**src/rtl/vga_pkg.sv**
```systemverilog
// Shared constants and types for the VGA timing generator.
// Holds the 640x480@60 default timing and the test-pattern mode encoding.
package vga_pkg;

  localparam int VGA_H_ACTIVE = 640;
  localparam int VGA_H_FP     = 16;
  localparam int VGA_H_SYNC   = 96;
  localparam int VGA_H_BP     = 48;

  localparam int VGA_V_ACTIVE = 480;
  localparam int VGA_V_FP     = 10;
  localparam int VGA_V_SYNC   = 2;
  localparam int VGA_V_BP     = 33;

  typedef enum logic [1:0] {
    BARS    = 2'd0,
    GRID    = 2'd1,
    CHECKER = 2'd2,
    SOLID   = 2'd3
  } pattern_mode_e;

  // Length of one axis (line or frame) in pixels or lines.
  function automatic int axis_total(input int active, input int fp,
                                    input int sync, input int bp);
    return active + fp + sync + bp;
  endfunction

endpackage

```
**src/rtl/vga_timing_gen_if.sv**
```systemverilog
// Video-side bundle of the VGA timing generator: pixel enable and pattern
// select in, syncs/coordinates/pulses/colour out.
interface vga_timing_gen_if
  import vga_pkg::*;
#(
  parameter int H_W     = $clog2(axis_total(VGA_H_ACTIVE, VGA_H_FP, VGA_H_SYNC, VGA_H_BP)),
  parameter int V_W     = $clog2(axis_total(VGA_V_ACTIVE, VGA_V_FP, VGA_V_SYNC, VGA_V_BP)),
  parameter int COLOR_W = 1
) ();

  logic               ce;
  logic [1:0]         mode;
  logic               vga_h_sync;
  logic               vga_v_sync;
  logic               de;
  logic [H_W-1:0]     pix_x;
  logic [V_W-1:0]     pix_y;
  logic               frame_start;
  logic               line_start;
  logic [COLOR_W-1:0] R;
  logic [COLOR_W-1:0] G;
  logic [COLOR_W-1:0] B;

  modport master (
    input  ce, mode,
    output vga_h_sync, vga_v_sync, de, pix_x, pix_y,
           frame_start, line_start, R, G, B
  );

  modport slave (
    output ce, mode,
    input  vga_h_sync, vga_v_sync, de, pix_x, pix_y,
           frame_start, line_start, R, G, B
  );

endinterface

```
**src/rtl/vga_axis_counter.sv**
```systemverilog
// One timing axis: a wrapping counter over ACTIVE+FP+SYNC+BP plus the
// active/sync phase decode of the current count.
module vga_axis_counter
  import vga_pkg::*;
#(
  parameter int ACTIVE = VGA_H_ACTIVE,
  parameter int FP     = VGA_H_FP,
  parameter int SYNC   = VGA_H_SYNC,
  parameter int BP     = VGA_H_BP,
  parameter int W      = $clog2(axis_total(ACTIVE, FP, SYNC, BP))
) (
  input  logic         clk,
  input  logic         rst_n,
  input  logic         en_i,
  output logic [W-1:0] cnt_o,
  output logic         active_o,
  output logic         sync_o
);

  localparam int          TOTAL   = axis_total(ACTIVE, FP, SYNC, BP);
  localparam logic [W-1:0] MAX    = W'(TOTAL - 1);
  localparam logic [31:0] ACT_END = 32'(ACTIVE);
  localparam logic [31:0] SYN_BEG = 32'(ACTIVE + FP);
  localparam logic [31:0] SYN_END = 32'(ACTIVE + FP + SYNC);

  logic [W-1:0] cnt_q, cnt_d;
  logic [31:0]  cnt32;

  // Next count: advance when enabled, wrap from the last count back to 0.
  always_comb begin
    cnt_d = cnt_q;
    if (en_i) begin
      cnt_d = (cnt_q == MAX) ? '0 : cnt_q + W'(1);
    end
  end

  // Count register, cleared immediately by reset.
  always_ff @(posedge clk or negedge rst_n) begin
    if (!rst_n) cnt_q <= '0;
    else        cnt_q <= cnt_d;
  end

  // Phase decode is done in 32 bits so a sync ending exactly at TOTAL cannot overflow W.
  always_comb begin
    cnt32    = 32'(cnt_q);
    active_o = (cnt32 < ACT_END);
    sync_o   = (cnt32 >= SYN_BEG) && (cnt32 < SYN_END);
  end

  assign cnt_o = cnt_q;

endmodule

```
**src/rtl/vga_timing_gen.sv**
```systemverilog
// VGA timing generator: horizontal/vertical counters, registered syncs,
// display enable, coordinates and line/frame pulses, one cycle behind the
// counters. Optional test-pattern colour source is built only when the
// macro VGA_TEST_PATTERN_EN is defined; otherwise R/G/B are tied to 0.
module vga_timing_gen
  import vga_pkg::*;
#(
  parameter int H_ACTIVE = VGA_H_ACTIVE,
  parameter int H_FP     = VGA_H_FP,
  parameter int H_SYNC   = VGA_H_SYNC,
  parameter int H_BP     = VGA_H_BP,
  parameter int V_ACTIVE = VGA_V_ACTIVE,
  parameter int V_FP     = VGA_V_FP,
  parameter int V_SYNC   = VGA_V_SYNC,
  parameter int V_BP     = VGA_V_BP,
  parameter bit HS_POL   = 1'b0,
  parameter bit VS_POL   = 1'b0,
  parameter int COLOR_W  = 1
) (
  input  logic              clk,
  input  logic              rst_n,
  vga_timing_gen_if.master  vga
);

  localparam int H_TOTAL = axis_total(H_ACTIVE, H_FP, H_SYNC, H_BP);
  localparam int V_TOTAL = axis_total(V_ACTIVE, V_FP, V_SYNC, V_BP);
  localparam int H_W     = $clog2(H_TOTAL);
  localparam int V_W     = $clog2(V_TOTAL);
  localparam logic [H_W-1:0] H_MAX = H_W'(H_TOTAL - 1);

  logic [H_W-1:0] h_cnt;
  logic [V_W-1:0] v_cnt;
  logic           h_active, h_sync, v_active, v_sync;
  logic           v_en;

  // The vertical axis steps only on the enabled edge that wraps the line.
  assign v_en = vga.ce && (h_cnt == H_MAX);

  vga_axis_counter #(
    .ACTIVE(H_ACTIVE), .FP(H_FP), .SYNC(H_SYNC), .BP(H_BP), .W(H_W)
  ) u_h_axis (
    .clk     (clk),
    .rst_n   (rst_n),
    .en_i    (vga.ce),
    .cnt_o   (h_cnt),
    .active_o(h_active),
    .sync_o  (h_sync)
  );

  vga_axis_counter #(
    .ACTIVE(V_ACTIVE), .FP(V_FP), .SYNC(V_SYNC), .BP(V_BP), .W(V_W)
  ) u_v_axis (
    .clk     (clk),
    .rst_n   (rst_n),
    .en_i    (v_en),
    .cnt_o   (v_cnt),
    .active_o(v_active),
    .sync_o  (v_sync)
  );

  logic           hs_d, vs_d, de_d, fs_d, ls_d;
  logic           hs_q, vs_q, de_q, fs_q, ls_q;
  logic [H_W-1:0] x_q;
  logic [V_W-1:0] y_q;

  // Output values describing the pixel the counters currently point at.
  always_comb begin
    hs_d = h_sync ? HS_POL : ~HS_POL;
    vs_d = v_sync ? VS_POL : ~VS_POL;
    de_d = h_active && v_active;
    ls_d = (h_cnt == '0);
    fs_d = (h_cnt == '0) && (v_cnt == '0);
  end

  // Output registers: level outputs hold while ce=0, pulses drop so they never repeat.
  always_ff @(posedge clk or negedge rst_n) begin
    if (!rst_n) begin
      hs_q <= ~HS_POL;
      vs_q <= ~VS_POL;
      de_q <= 1'b0;
      fs_q <= 1'b0;
      ls_q <= 1'b0;
      x_q  <= '0;
      y_q  <= '0;
    end else begin
      fs_q <= vga.ce && fs_d;
      ls_q <= vga.ce && ls_d;
      if (vga.ce) begin
        hs_q <= hs_d;
        vs_q <= vs_d;
        de_q <= de_d;
        x_q  <= h_cnt;
        y_q  <= v_cnt;
      end
    end
  end

  assign vga.vga_h_sync  = hs_q;
  assign vga.vga_v_sync  = vs_q;
  assign vga.de          = de_q;
  assign vga.pix_x       = x_q;
  assign vga.pix_y       = y_q;
  assign vga.frame_start = fs_q;
  assign vga.line_start  = ls_q;

`ifdef VGA_TEST_PATTERN_EN
  logic [COLOR_W-1:0] r_d, g_d, b_d;
  logic [COLOR_W-1:0] r_q, g_q, b_q;
  logic [31:0]        x32, y32;
  logic [2:0]         bar;

  // Pattern colour for the current pixel; black outside the visible area.
  always_comb begin
    x32 = 32'(h_cnt);
    y32 = 32'(v_cnt);
    bar = 3'((x32 * 32'd8) / 32'(H_ACTIVE));
    r_d = '0;
    g_d = '0;
    b_d = '0;
    if (de_d) begin
      case (pattern_mode_e'(vga.mode))
        BARS: begin
          r_d = {COLOR_W{bar[2]}};
          g_d = {COLOR_W{bar[1]}};
          b_d = {COLOR_W{bar[0]}};
        end
        GRID: begin
          if ((x32[4:0] == 5'd0) || (y32[4:0] == 5'd0)) begin
            r_d = '1;
            g_d = '1;
            b_d = '1;
          end
        end
        CHECKER: begin
          if (x32[4] ^ y32[4]) begin
            r_d = '1;
            g_d = '1;
            b_d = '1;
          end
        end
        SOLID: begin
          r_d = '1;
          g_d = '1;
          b_d = '1;
        end
        default: begin
          r_d = '0;
          g_d = '0;
          b_d = '0;
        end
      endcase
    end
  end

  // Colour registers share the timing of the sync/de registers.
  always_ff @(posedge clk or negedge rst_n) begin
    if (!rst_n) begin
      r_q <= '0;
      g_q <= '0;
      b_q <= '0;
    end else if (vga.ce) begin
      r_q <= r_d;
      g_q <= g_d;
      b_q <= b_d;
    end
  end

  assign vga.R = r_q;
  assign vga.G = g_q;
  assign vga.B = b_q;
`else
  assign vga.R = {COLOR_W{1'b0}};
  assign vga.G = {COLOR_W{1'b0}};
  assign vga.B = {COLOR_W{1'b0}};
`endif

endmodule

```
**src/flat_wrapper.sv**
```systemverilog
// flat-port wrapper written by rule: the top's interface ports become plain ports
module vga_timing_gen_flat import vga_pkg::*;
#(
  parameter int H_ACTIVE = VGA_H_ACTIVE,
  parameter int H_FP     = VGA_H_FP,
  parameter int H_SYNC   = VGA_H_SYNC,
  parameter int H_BP     = VGA_H_BP,
  parameter int V_ACTIVE = VGA_V_ACTIVE,
  parameter int V_FP     = VGA_V_FP,
  parameter int V_SYNC   = VGA_V_SYNC,
  parameter int V_BP     = VGA_V_BP,
  parameter bit HS_POL   = 1'b0,
  parameter bit VS_POL   = 1'b0,
  parameter int COLOR_W  = 1
)
  (clk, rst_n, vga_ce, vga_mode, vga_vga_h_sync, vga_vga_v_sync, vga_de, vga_pix_x, vga_pix_y, vga_frame_start, vga_line_start, vga_R, vga_G, vga_B);
  vga_timing_gen_if #(.COLOR_W(COLOR_W)) vga_i ();
  input  logic clk;
  input  logic rst_n;
  input wire logic [$bits(vga_i.ce)-1:0] vga_ce;
  input wire logic [$bits(vga_i.mode)-1:0] vga_mode;
  output wire logic [$bits(vga_i.vga_h_sync)-1:0] vga_vga_h_sync;
  output wire logic [$bits(vga_i.vga_v_sync)-1:0] vga_vga_v_sync;
  output wire logic [$bits(vga_i.de)-1:0] vga_de;
  output wire logic [$bits(vga_i.pix_x)-1:0] vga_pix_x;
  output wire logic [$bits(vga_i.pix_y)-1:0] vga_pix_y;
  output wire logic [$bits(vga_i.frame_start)-1:0] vga_frame_start;
  output wire logic [$bits(vga_i.line_start)-1:0] vga_line_start;
  output wire logic [$bits(vga_i.R)-1:0] vga_R;
  output wire logic [$bits(vga_i.G)-1:0] vga_G;
  output wire logic [$bits(vga_i.B)-1:0] vga_B;
  assign vga_i.ce = vga_ce;
  assign vga_i.mode = vga_mode;
  assign vga_vga_h_sync = vga_i.vga_h_sync;
  assign vga_vga_v_sync = vga_i.vga_v_sync;
  assign vga_de = vga_i.de;
  assign vga_pix_x = vga_i.pix_x;
  assign vga_pix_y = vga_i.pix_y;
  assign vga_frame_start = vga_i.frame_start;
  assign vga_line_start = vga_i.line_start;
  assign vga_R = vga_i.R;
  assign vga_G = vga_i.G;
  assign vga_B = vga_i.B;
  vga_timing_gen #(.H_ACTIVE(H_ACTIVE), .H_FP(H_FP), .H_SYNC(H_SYNC), .H_BP(H_BP), .V_ACTIVE(V_ACTIVE), .V_FP(V_FP), .V_SYNC(V_SYNC), .V_BP(V_BP), .HS_POL(HS_POL), .VS_POL(VS_POL), .COLOR_W(COLOR_W)) u_core (.clk(clk), .rst_n(rst_n), .vga(vga_i));
endmodule
```
**config.mk**
```make
export PLATFORM = asap7
export DESIGN_NAME = vga_timing_gen_flat
export DESIGN_NICKNAME = d
export VERILOG_FILES = /design/src/rtl/vga_pkg.sv /design/src/rtl/vga_timing_gen_if.sv /design/src/rtl/vga_axis_counter.sv /design/src/rtl/vga_timing_gen.sv /design/src/flat_wrapper.sv
export SDC_FILE = /design/constraint.sdc
export NUM_CORES = 1
export LEC_CHECK = 0
export ABC_AREA = 1
export BUFFER_PORTS_ARGS = -buffer_cell BUFx4_ASAP7_75t_R
export CAP_MARGIN = 20
export CORE_ASPECT_RATIO = 0.5
export CORE_MARGIN = 0.75
export CORE_UTILIZATION = 40
export CORNER = TC
export DETAILED_ROUTE_END_ITERATION = 8
export HOLD_SLACK_MARGIN = 8.0
export SYNTH_ARGS = -nofsm -noshare
export SYNTH_HDL_FRONTEND = slang
export SYNTH_SLANG_ARGS = --single-unit
```
**constraint.sdc**
```tcl
# times in ps, capacitances in fF
create_clock -name clk -period 280 [get_ports clk]
set_input_delay 14 -clock clk [delete_from_list [all_inputs] [get_ports clk]]
set_output_delay 14 -clock clk [all_outputs]
set_load 2 [all_outputs]
```
======== Word-level counts from Yosys, hierarchy flattened ========
Cells that the tools add are included.
operators by class
  add/sub/neg operators ................... 2
  reduce and logical (&&, ||, !) cells .... 9
  order comparisons ....................... 6
  equality and inequality tests ........... 2
  mux-type cells .......................... 4
operator list
  kind                   count
  $add 10x1->10 const B  2
  $eq 10x10->1 const B   2
  $logic_not 10->1       2
  $lt 10x10->1 const B   2
  $lt 10x9->1 const B    2
  $mux 10                2
  $ge 10x10->1 const B   1
  $ge 10x9->1 const B    1
  $logic_and 1x1->1      7
  $mux 1                 2
word-level totals
  word-level logic and storage cells ...... 32
  output and inout bits ................... 28
  register bits ........................... 45

======== Longest topological paths before layout ========
Gate-level depths: netlist (run 1).
  depth in word-level cells ............... 3
  depth in mapped cells ................... 9

======== Cells and area by module ========
A second synthesis (run 1) with hierarchy kept.
unflattened totals
  cell total of the unflattened synthesis .. 259
  area total of the unflattened synthesis .. 37.223 um^2
by module, submodules not included
  module                               sequential area each (um^2)  area each (um^2)  instances  cells each
  vga_timing_gen                       9.477                        18.662            1          131
  vga_axis_counter at u_core.u_v_axis  3.791                        9.346             1          65
  vga_axis_counter at u_core.u_h_axis  3.791                        9.215             1          63

======== Worst setup path before layout (run 1) ========
OpenSTA, ideal clock, no wires.
  path type ............................... flip-flop to flip-flop
  from .................................... register u_core.u_h_axis.cnt_q[0], in the netlist u_core.u_h_axis.cnt_o[0]
  to ...................................... register u_core.u_h_axis.cnt_q[5], in the netlist u_core.u_h_axis.cnt_o[5]
  cell stages (with the launch flop) ...... 7
  required time ........................... 261.1 ps
  period minus slack after synthesis ...... 232.0 ps
  data arrival time ....................... 213.1 ps
  library setup time ...................... 18.9 ps
  slack ................................... 48.0 ps
  cell sequence ........................... DFFASRHQNx1 -> NOR2x2 -> NAND2x2 -> NOR2x2 -> NAND2x2 -> AND2x2 -> OA21x2
between the ends
  longest elaborated chain between the ends .. 2
  elaborated cells between the ends (all ways) .. 3
  those cells by class .................... add/sub: 1; eq/ne: 1; mux: 1
ends and longest elaborated chain
  element                                        RTL line                source
  start, declared                                vga_axis_counter.sv:26  logic [W-1:0] cnt_q, cnt_d;
  start signal, assigned                         vga_axis_counter.sv:40  else cnt_q <= cnt_d;
  $add 10x1->10 or $eq 10x10->1 (tied branches)  vga_axis_counter.sv:33  cnt_d = (cnt_q == MAX) ? '0 : cnt_q + W'(1);
  $mux 10 (*)                                    vga_axis_counter.sv:33
Mark *: on every way between the ends. The rest lies on a longest branch, timed or not.
A chain may end at the register's enable or synchronous reset.

======== Worst setup path in the final report (run 1) ========
Ends and elaborated chain as after synthesis.

==> results of run 1 <==
-- cell families after synthesis --
kind of cell           count (synthesis)  share of synthesized area [%]
flip-flops                            45                           47.1
buffers and inverters                 59                           8.74
AND/OR/NAND/NOR                       93                           27.5
AO/OA/AOI/OAI                         47                           13.3
XOR/XNOR                               7                           3.14
other                                  2                          0.242
-- cells in the mapped netlist --
cell / instances / area, µm²
AND2x2: 14 / 1.22
AND3x1: 6 / 0.525
AND4x1: 2 / 0.204
AO21x1: 22 / 1.92
AO32x1: 1 / 0.117
AOI21x1: 6 / 0.700
AOI22x1: 1 / 0.146
BUFx12f: 1 / 0.262
BUFx2: 8 / 0.583
DFFASRHQNx1: 45 / 17.1
INVx1: 48 / 2.10
INVx3: 1 / 0.0729
INVx8: 1 / 0.146
NAND2x1: 11 / 0.962
NAND2x2: 4 / 0.583
NAND3x1: 7 / 1.12
NAND3x2: 1 / 0.292
NOR2x1: 31 / 2.71
NOR2x2: 7 / 1.02
NOR3x1: 3 / 0.481
NOR3x2: 1 / 0.292
OA21x2: 5 / 0.510
OAI21x1: 12 / 1.40
OR2x2: 1 / 0.0875
OR3x1: 4 / 0.350
OR4x1: 1 / 0.102
TIEHIx1: 1 / 0.0437
TIELOx1: 1 / 0.0437
XNOR2x2: 2 / 0.321
XOR2x1: 1 / 0.175
XOR2x2: 4 / 0.642
-- through the flow --
| step | worst slack, ps | std cells | total power, mW | cell area, µm² | utilization [%] |
|---|---|---|---|---|---|
| 5_1_grt | 15.8 | 380 | 0.557 | 42.9 | 49.3 |
| 3_5_place_dp | 30.0 | 369 | 0.432 | 41.9 | 48.1 |
| 3_3_place_gp | 34.3 | 369 | 0.430 | 41.9 | 48.1 |
| 6_report | 25.7 | 380 | 0.535 | 42.9 | 49.3 |
| 4_1_cts | 27.0 | 380 | 0.538 | 42.9 | 49.3 |
| 2_1_floorplan | 48.0 | 299 | 0.383 | 38.2 | - |
-- state kept, by name (all words and copies together) (netlist names) --
register and cells:
u_core.u_v_axis.cnt_o 10, u_core.vga.vga_v_sync 1, u_core.vga.de 1, u_core.vga.line_start 1
u_core.vga.pix_y 10, u_core.vga.frame_start 1, u_core.u_h_axis.cnt_o 10, u_core.vga.vga_h_sync 1
u_core.vga.pix_x 10
-- power by group through the flow --
stage | logic, mW | registers (mW) | clock network (mW)
after floorplan | 0.140 | 0.243 | 0
after global placement | 0.185 | 0.245 | 0
after detailed placement | 0.187 | 0.245 | 0
after CTS | 0.188 | 0.241 | 0.109
after global routing | 0.198 | 0.244 | 0.115
final | 0.187 | 0.241 | 0.107
-- worst max-delay path by stage --
stage,from,to,slack (ps)
CTS,u_core.u_h_axis.cnt_o[0],u_core.u_h_axis.cnt_o[5],27
floorplan,u_core.u_h_axis.cnt_o[0],u_core.u_h_axis.cnt_o[5],48
global route,u_core.u_h_axis.cnt_o[0],u_core.u_h_axis.cnt_o[5],16
detailed placement,u_core.u_h_axis.cnt_o[0],u_core.u_v_axis.cnt_o[7],30
global placement,u_core.u_h_axis.cnt_o[0],u_core.u_v_axis.cnt_o[7],34
finish,u_core.u_h_axis.cnt_o[0],u_core.u_h_axis.cnt_o[5],26
-- metal layers --
layer	vias up	GRT usage, %	part of all wire (%)
M2	1294	15.4	44
M3	76	12.8	48
M6	0	0	0
M5	0	1.86	2.7
M7	-	0	0
M1	880	-	-
M4	25	1.98	4.6
-- cell type report --
class | count | area [µm²] | area share, %
Sequential cell | 45 | 17.1 | 39.7
Multi-Input combinational cell | 147 | 15.9 | 37.0
Timing Repair Buffer | 35 | 3.40 | 7.91
Inverter | 50 | 2.32 | 5.40
Tie cell | 48 | 2.10 | 4.89
Tap cell | 48 | 1.40 | 3.26
Clock buffer | 7 | 0.758 | 1.77
-- layout by cell type, fill, tap and decap left out, drive strengths merged --
| cell | n |
|---|---|
| AND4 | 2 |
| OR3 | 4 |
| TIELO | 3 |
| OAI21 | 12 |
| OR4 | 1 |
| AND2 | 14 |
| AO21 | 22 |
| INV | 50 |
| OA21 | 5 |
| AO32 | 1 |
| NAND2 | 15 |
| XOR2 | 5 |
| NOR3 | 4 |
| XNOR2 | 2 |
| AND3 | 6 |
| DFFASRHQN | 45 |
| AOI21 | 6 |
| OR2 | 1 |
| NOR2 | 38 |
| TIEHI | 45 |
| BUF | 42 |
| NAND3 | 8 |
| AOI22 | 1 |
-- tightest hold or removal path, stage by stage --
cell,delay (ps)
BUFx2,15
BUFx4,34
OAI21x1,12
OAI21x1,8
==> flow_summary.yaml, run 1 <==
sta:
  min_period_ps: 254
  finClkSkew_ps: 2.91
  hold_viol: 0
  finalMaxSlewViolations: 0
  max_slew_margin_pct: 36.1
  fin_crit_sh_pct: 90.8
  setup_viol: 0
  max_freq_ghz: 3.93
  rsz0062_at_grt: "false"
  worst_slew_pin_slew_ps: 204
  setup_tns_ps: 0
  whs_ps: 10.8
power:
  clockPowerShare_pct: 20.0
  swShare_pct: 36.7
  p_comb_share_pct: 35.0
  power_density_nw_per_um2: 12500
  power_switching_uw: 196
  power.leakage_nw: 28.9
  intPower_uw: 339
  seq_power_share_pct: 45.0
  ir_drop_uv: 3240
critical_path:
  crit_chain: "NOR2x2 -> NAND2x2 -> NOR2x2 -> NAND2x2 -> AND2x2 -> OA21x2"
  crit_cells: 6
  r2r_cells: 6
  critPathBufInv: 0
  path_max_fanout: 5
  cp_top_family: "simple AND/OR/NAND/NOR gates"
  rrSetupSlack_ps: 26
  worstPathRequired_ps: 321
  cp-end-kind: "flop"
  slowest_delay_ps: 80
  crit_slowest_cell: "DFFASRHQNx1"
  rr_startpoint: "u_core.u_h_axis.cnt_o[0]"
  timing.rr.end: "u_core.u_h_axis.cnt_o[5]"
  start_kind: "flop"
  critical_path_arrival_ps: 295
  worstSetupPathType: "flop to flop"
floorplan:
  start_util_pct: 41.5
  num_rows: 24
  die_w_um: 15.0
  die_h_um: 8.23
  core_um2: 87.1
  io-pin-count: 33
  dieArea_um2: 123
routing:
  dr_wl_m4_um: 27
  drc: 0
  dr.first_iter.drc_count: 34
  dr.pass1.iters: 2
  viasPerCell: 5.99
  num_vias: 2275
  ant_nets: 0
  m2_length_um: 263
  dr_wl_m3_um: 283
  wl_um: 592
  post_drt_wl_per_cell_um: 1.56
clock_tree:
  clock-sinks: 45
  postCtsSetupBuffers: 0
  cts.clk_slew.worst_paths_ps: 24
  clock_path_buffers: 2
  clock_latency_ps: 57
  numCtsBuffers: 5
  cts_resized: 0
  cts_htree_levels: 2
  cts-root-buf: "BUFx4"
  cts_tree: "done"
  ctsHoldBuffers: 4
finish:
  syn_to_final_growth_pct: 18.6
  antenna_cells: 0
  fillers: 487
  nNetsFinal: 337
  drive_above_1_share_pct: 25.0
placed_design:
  finalWeightedCongestion: 0.527
  numPortBuffers: 27
  dpl.hpwl_um: 435
min_path:
  hp-start: "vga_ce"
  hold_depth: 4
  min_to: "u_core.vga.vga_h_sync"
  hp-class: "input port to flop"
synthesis:
  yosysUniqueCellTypes: 31
  synth_seq_area_share_pct: 47.1
  ys_ff_latch: 45
  netlist_area_um2: 36.2
  avgSynthCellArea_um2: 0.143
  ys_warn_count: 1
  synthCells: 253
outcome:
  status: "finished clean"
global_route:
  grt_remaining_overflow: 0
  grt_max_degree: 46
  grt_pass1_vias: 2242
  grt_pass1_wl_mm: 1.03
  gr-usage-all-layers_pct: 6.57
job:
  cap_violations: 0
(Power assumes the default switching activity.)
==> run 2, diff against run 1 <==
- CORE_ASPECT_RATIO: 0.5 -> 1.2
- CTS_BUF_LIST: unset -> BUFx8_ASAP7_75t_R
==> run 2 against run 1 <==
Effect of this change: setup slack better by 8.7 ps; via count shrank 3.9%; sequential power about the same; hold slack gained 12 ps; register-to-register slack improved by 9 ps; routed wire length decreased by 4.6%; cell area increased by 3.4%; largest cell class unchanged; highest routed layer unchanged; sequential cell count unchanged.
==> flow_summary.yaml, run 2 (same netlist as run 1, synthesis figures left out) <==
outcome:
  status: "finished clean"
sta:
  worst_slew_pin_slew_ps: 184
  min_period_ps: 246
  max_freq_ghz: 4.07
  finalMaxSlewViolations: 0
  max_slew_margin_pct: 42.4
  rsz0062_at_grt: "false"
  setup_tns_ps: 0
  finClkSkew_ps: 3.35
  fin_crit_sh_pct: 87.7
  hold_viol: 0
  setup_viol: 0
critical_path:
  worstSetupStartpoint: "u_core.u_h_axis.cnt_o[2]"
  path_max_fanout: 5
  timing.rr.end: "u_core.u_v_axis.cnt_o[8]"
  worstPathRequired_ps: 311
  cp-end-kind: "flop"
  worstSetupPathType: "flop to flop"
  start_kind: "flop"
  critical_path_arrival_ps: 277
  rr_startpoint: "u_core.u_h_axis.cnt_o[2]"
  r2r_cells: 6
  rrSetupSlack_ps: 34
clock_tree:
  cts_htree_levels: 2
  postCtsSetupBuffers: 0
  ctsHoldBuffers: 6
  cts.clk_slew.worst_paths_ps: 18
  clock_latency_ps: 49
  cts_tree: "done"
  clock-sinks: 45
  numCtsBuffers: 5
  clock_path_buffers: 2
  cts_resized: 0
  cts-root-buf: "BUFx8"
job:
  cap_violations: 0
routing:
  drc: 0
  wl_um: 565
  num_vias: 2186
  ant_nets: 0
  dr.first_iter.drc_count: 11
  post_drt_wl_per_cell_um: 1.37
  dr.pass1.iters: 4
  viasPerCell: 5.31
power:
  power_density_nw_per_um2: 12800
  ir_drop_uv: 4330
  power.leakage_nw: 29.7
global_route:
  gr-usage-all-layers_pct: 6.43
  grt_max_degree: 44
  grt_pass1_wl_um: 968
  grt_remaining_overflow: 0
  grt_pass1_vias: 2038
placed_design:
  dpl.hpwl_um: 418
  place_area_um2: 42.7
  finalWeightedCongestion: 0.512
  numPortBuffers: 27
finish:
  nNetsFinal: 340
  final_cell_mix: "INVx1, DFFASRHQNx1, TIEHIx1, NOR2x1, BUFx4"
  syn_to_final_growth_pct: 22.6
  design_area_um2: 44.4
  drive_above_1_share_pct: 25.6
  antenna_cells: 0
  mostFrequentLayoutCell: "INVx1"
min_path:
  hp-start: "vga_ce"
  hold_depth: 4
  hp-class: "input port to flop"
  min_to: "u_core.vga.pix_x[7]"
floorplan:
  dieArea_um2: 121
  io-pin-count: 33
  die_w_um: 10.2
  die_h_um: 11.9
  core_um2: 88.6
  start_util_pct: 40.8
  num_rows: 38
==> run 2: worst max-delay path, cell delays in order (launching register included) <==
cell,delay (ps)
DFFASRHQNx1,77
NOR2x2,27
NAND2x2,26
NOR2x2,27
NAND3x1,30
NOR3x1,25
NOR2x2,12
==> run 2: power breakdown <==
group | switching [mW] | leakage (nW) | internal, mW
combinational | 0.101 | 20.4 | 0.0918
sequential | 0.0363 | 7.70 | 0.203
clock | 0.0623 | 1.53 | 0.0749
==> run 2: worst max-delay path by stage <==
stage / to / slack [ps] / cells after the start
2_1_floorplan: u_core.u_h_axis.cnt_o[5] / 48 / 6
3_3_place_gp: u_core.u_v_axis.cnt_o[7] / 36 / 6
3_5_place_dp: u_core.u_v_axis.cnt_o[6] / 34 / 5
4_1_cts: u_core.u_v_axis.cnt_o[8] / 34 / 6
5_1_grt: u_core.u_v_axis.cnt_o[8] / 25 / 6
6_report: u_core.u_v_axis.cnt_o[8] / 34 / 6
==> run 2: cell type report <==
cell class                 count  area (µm²)
multi-input combinational    147        15.9
fill                         485        44.3
tap                           76        2.22
tie                           48        2.10
clock inverter                 2       0.117
timing repair buffer          38        3.62
sequential                    45        17.1
clock buffer                   6        1.05
inverter                      50        2.32
==> run 2: through the flow <==
stage | total power [mW] | hold WS (ps) | util (%) | worst slack [ps] | instances
global route | 0.592 | 23.6 | 50.0 | 24.7 | 412
floorplan | 0.383 | -12.7 | - | 48.0 | 299
detailed placement | 0.435 | 39.5 | 48.2 | 33.5 | 397
global placement | 0.434 | 40.2 | 48.2 | 36.0 | 397
CTS | 0.574 | 8.20 | 50.0 | 34.0 | 411
finish | 0.569 | 22.6 | 50.0 | 34.4 | 412
==> run 2: metal layers <==
layer	vias to the layer above	share of wire, %	track usage, %	routed length (µm)
M1	888	-	-	-
M2	1205	43	15.7	244
M3	72	47	11.9	264
M4	21	7.1	2.00	40
M5	0	2.7	2.27	15
M6	0	0	0	0
M7	-	0	0	0
==> run 3, diff against run 2 <==
- CORE_UTILIZATION: 40 -> 50
- PLACE_DENSITY: unset -> 0.72
==> run 3 against run 2 <==
Effect of this change: global-route usage is 0.78 points higher; sequential share of layout area is 0.23 points higher; via count rose by 0.41%; count of clock-buffer cells in the layout stayed put; combinational power is 2% lower; routed wire length down 4.1%; largest power group unchanged.
==> flow_summary.yaml, run 3 (same netlist as run 1, synthesis figures left out) <==
clock_tree:
  cts-root-buf: "BUFx8"
  clock_path_buffers: 2
  cts_htree_levels: 2
  cts_resized: 0
  clock_latency_ps: 49
  postCtsSetupBuffers: 0
  cts_tree: "done"
  clock-sinks: 45
  ctsHoldBuffers: 6
  cts.clk_slew.worst_paths_ps: 18
  numCtsBuffers: 5
sta:
  rsz0062_at_grt: "false"
  fin_crit_sh_pct: 89.0
  setup_tns_ps: 0
  setup_viol: 0
  hold_viol: 0
  finClkSkew_ps: 2.93
  max_freq_ghz: 4.01
  timing.final.ws_setup_ps: 30.8
  finalMaxSlewViolations: 0
  worst_slew_pin_slew_ps: 180
  min_period_ps: 249
  max_slew_margin_pct: 43.6
critical_path:
  r2r_cells: 6
  start_kind: "flop"
  worstSetupPathType: "flop to flop"
  crit_slowest_cell: "DFFASRHQNx1"
  path_max_fanout: 5
  worstPathRequired_ps: 311
  rrSetupSlack_ps: 31
  cp-end-kind: "flop"
  cp_top_family: "simple AND/OR/NAND/NOR gates"
  crit_chain: "NOR2x2 -> NAND2x2 -> NOR2x2 -> NAND2x2 -> AND2x2 -> OA21x2"
  slowest_delay_ps: 79
  critical_path_arrival_ps: 280
  worstSetupStartpoint: "u_core.u_h_axis.cnt_o[2]"
  critPathBufInv: 0
  timing.rr.end: "u_core.u_h_axis.cnt_o[5]"
  crit_cells: 6
  crit_end: "u_core.u_h_axis.cnt_o[5]"
  rr_startpoint: "u_core.u_h_axis.cnt_o[2]"
finish:
  register_area_um2: 17.1
  multi_input_area_um2: 15.9
  fillers: 401
  mostFrequentLayoutCell: "INVx1"
  syn_to_final_growth_pct: 21.8
  drive_above_1_share_pct: 25.7
  antenna_cells: 0
  final_cells: 403
  nNetsFinal: 339
  final_cell_mix: "INVx1, DFFASRHQNx1, TIEHIx1, NOR2x1, BUFx4"
placed_design:
  dp_cells: 389
  numPortBuffers: 27
  post-place-ws_ps: 31.5
  finalWeightedCongestion: 0.528
  dpl.hpwl_um: 401
routing:
  viasPerCell: 5.45
  dr.pass1.iters: 3
  dr_wl_m4_um: 39
  drc: 0
  post_drt_wl_per_cell_um: 1.34
  m2_length_um: 222
  wl_um: 542
  dr.first_iter.drc_count: 64
  dr_wl_m3_um: 264
  num_vias: 2195
  ant_nets: 0
power:
  power.leakage_nw: 29.8
  power_density_nw_per_um2: 12900
  ir_drop_uv: 4320
floorplan:
  die_w_um: 9.27
  start_util_pct: 51.1
  io-pin-count: 33
  dieArea_um2: 100
  die_h_um: 10.8
  num_rows: 34
  core_um2: 70.9
min_path:
  hp-class: "input port to flop"
  hp-start: "vga_ce"
outcome:
  status: "finished clean"
job:
  cap_violations: 0
global_route:
  grt_pass1_vias: 2085
  grt_remaining_overflow: 0
  grt_pass1_wl_um: 930
  grt_max_degree: 44
  gr-usage-all-layers_pct: 7.22
## run 3: cell count changes in the layout (fill, tap and decap cells not counted), sizes merged
cell	previous run	this run
BUF	44	43
## run 3: metrics by stage
stage	hold slack [ps]	utilization, %	power, mW	cell area [µm²]
after global placement	39.6	59.9	0.429	42.5
after floorplan	-12.7	-	0.383	38.2
after global routing	10.9	62.2	0.589	44.1
after detailed placement	39.4	59.9	0.431	42.5
after CTS	11.9	62.2	0.573	44.1
final	11.2	62.2	0.569	44.1
## run 3: worst min-delay path by stage
stage / slack [ps] / cells past startpoint / endpoint
after global routing: 11 / 3 / u_core.vga.vga_h_sync
after floorplan: -13 / 0 / u_core.vga.vga_h_sync
after CTS: 12 / 3 / u_core.vga.vga_h_sync
after global placement: 40 / 1 / u_core.vga.pix_x[0]
final: 11 / 3 / u_core.vga.vga_h_sync
after detailed placement: 39 / 1 / u_core.vga.pix_x[0]
## run 3: worst min-delay path, cell delays in order
cell and delay (ps):
BUFx2 13, BUFx4 34, OAI21x1 13
## run 3: where the power goes
part / switching [mW] / total, mW / internal [mW]
combinational: 0.0986 / 0.188 / 0.0890
sequential: 0.0382 / 0.241 / 0.203
clock: 0.0645 / 0.141 / 0.0760
total: 0.201 / 0.569 / 0.368
## run 3: area by class of cell
type | instances | share of cell area (%)
sequential | 45 | 38.7
multi-input combinational | 147 | 36.0
tap | 68 | 4.50
timing repair buffer | 37 | 8.03
clock inverter | 2 | 0.364
clock buffer | 6 | 2.38
tie | 48 | 4.76
inverter | 50 | 5.26
## run 3: routing by layer
metal | vias to the layer above | GRT usage [%] | share of wire [%]
M1 | 885 | - | -
M2 | 1204 | 16.4 | 41
M3 | 88 | 14.6 | 49
M4 | 18 | 2.27 | 7.2
M5 | 0 | 1.97 | 2.8
M6 | 0 | 0 | 0
M7 | - | 0 | 0
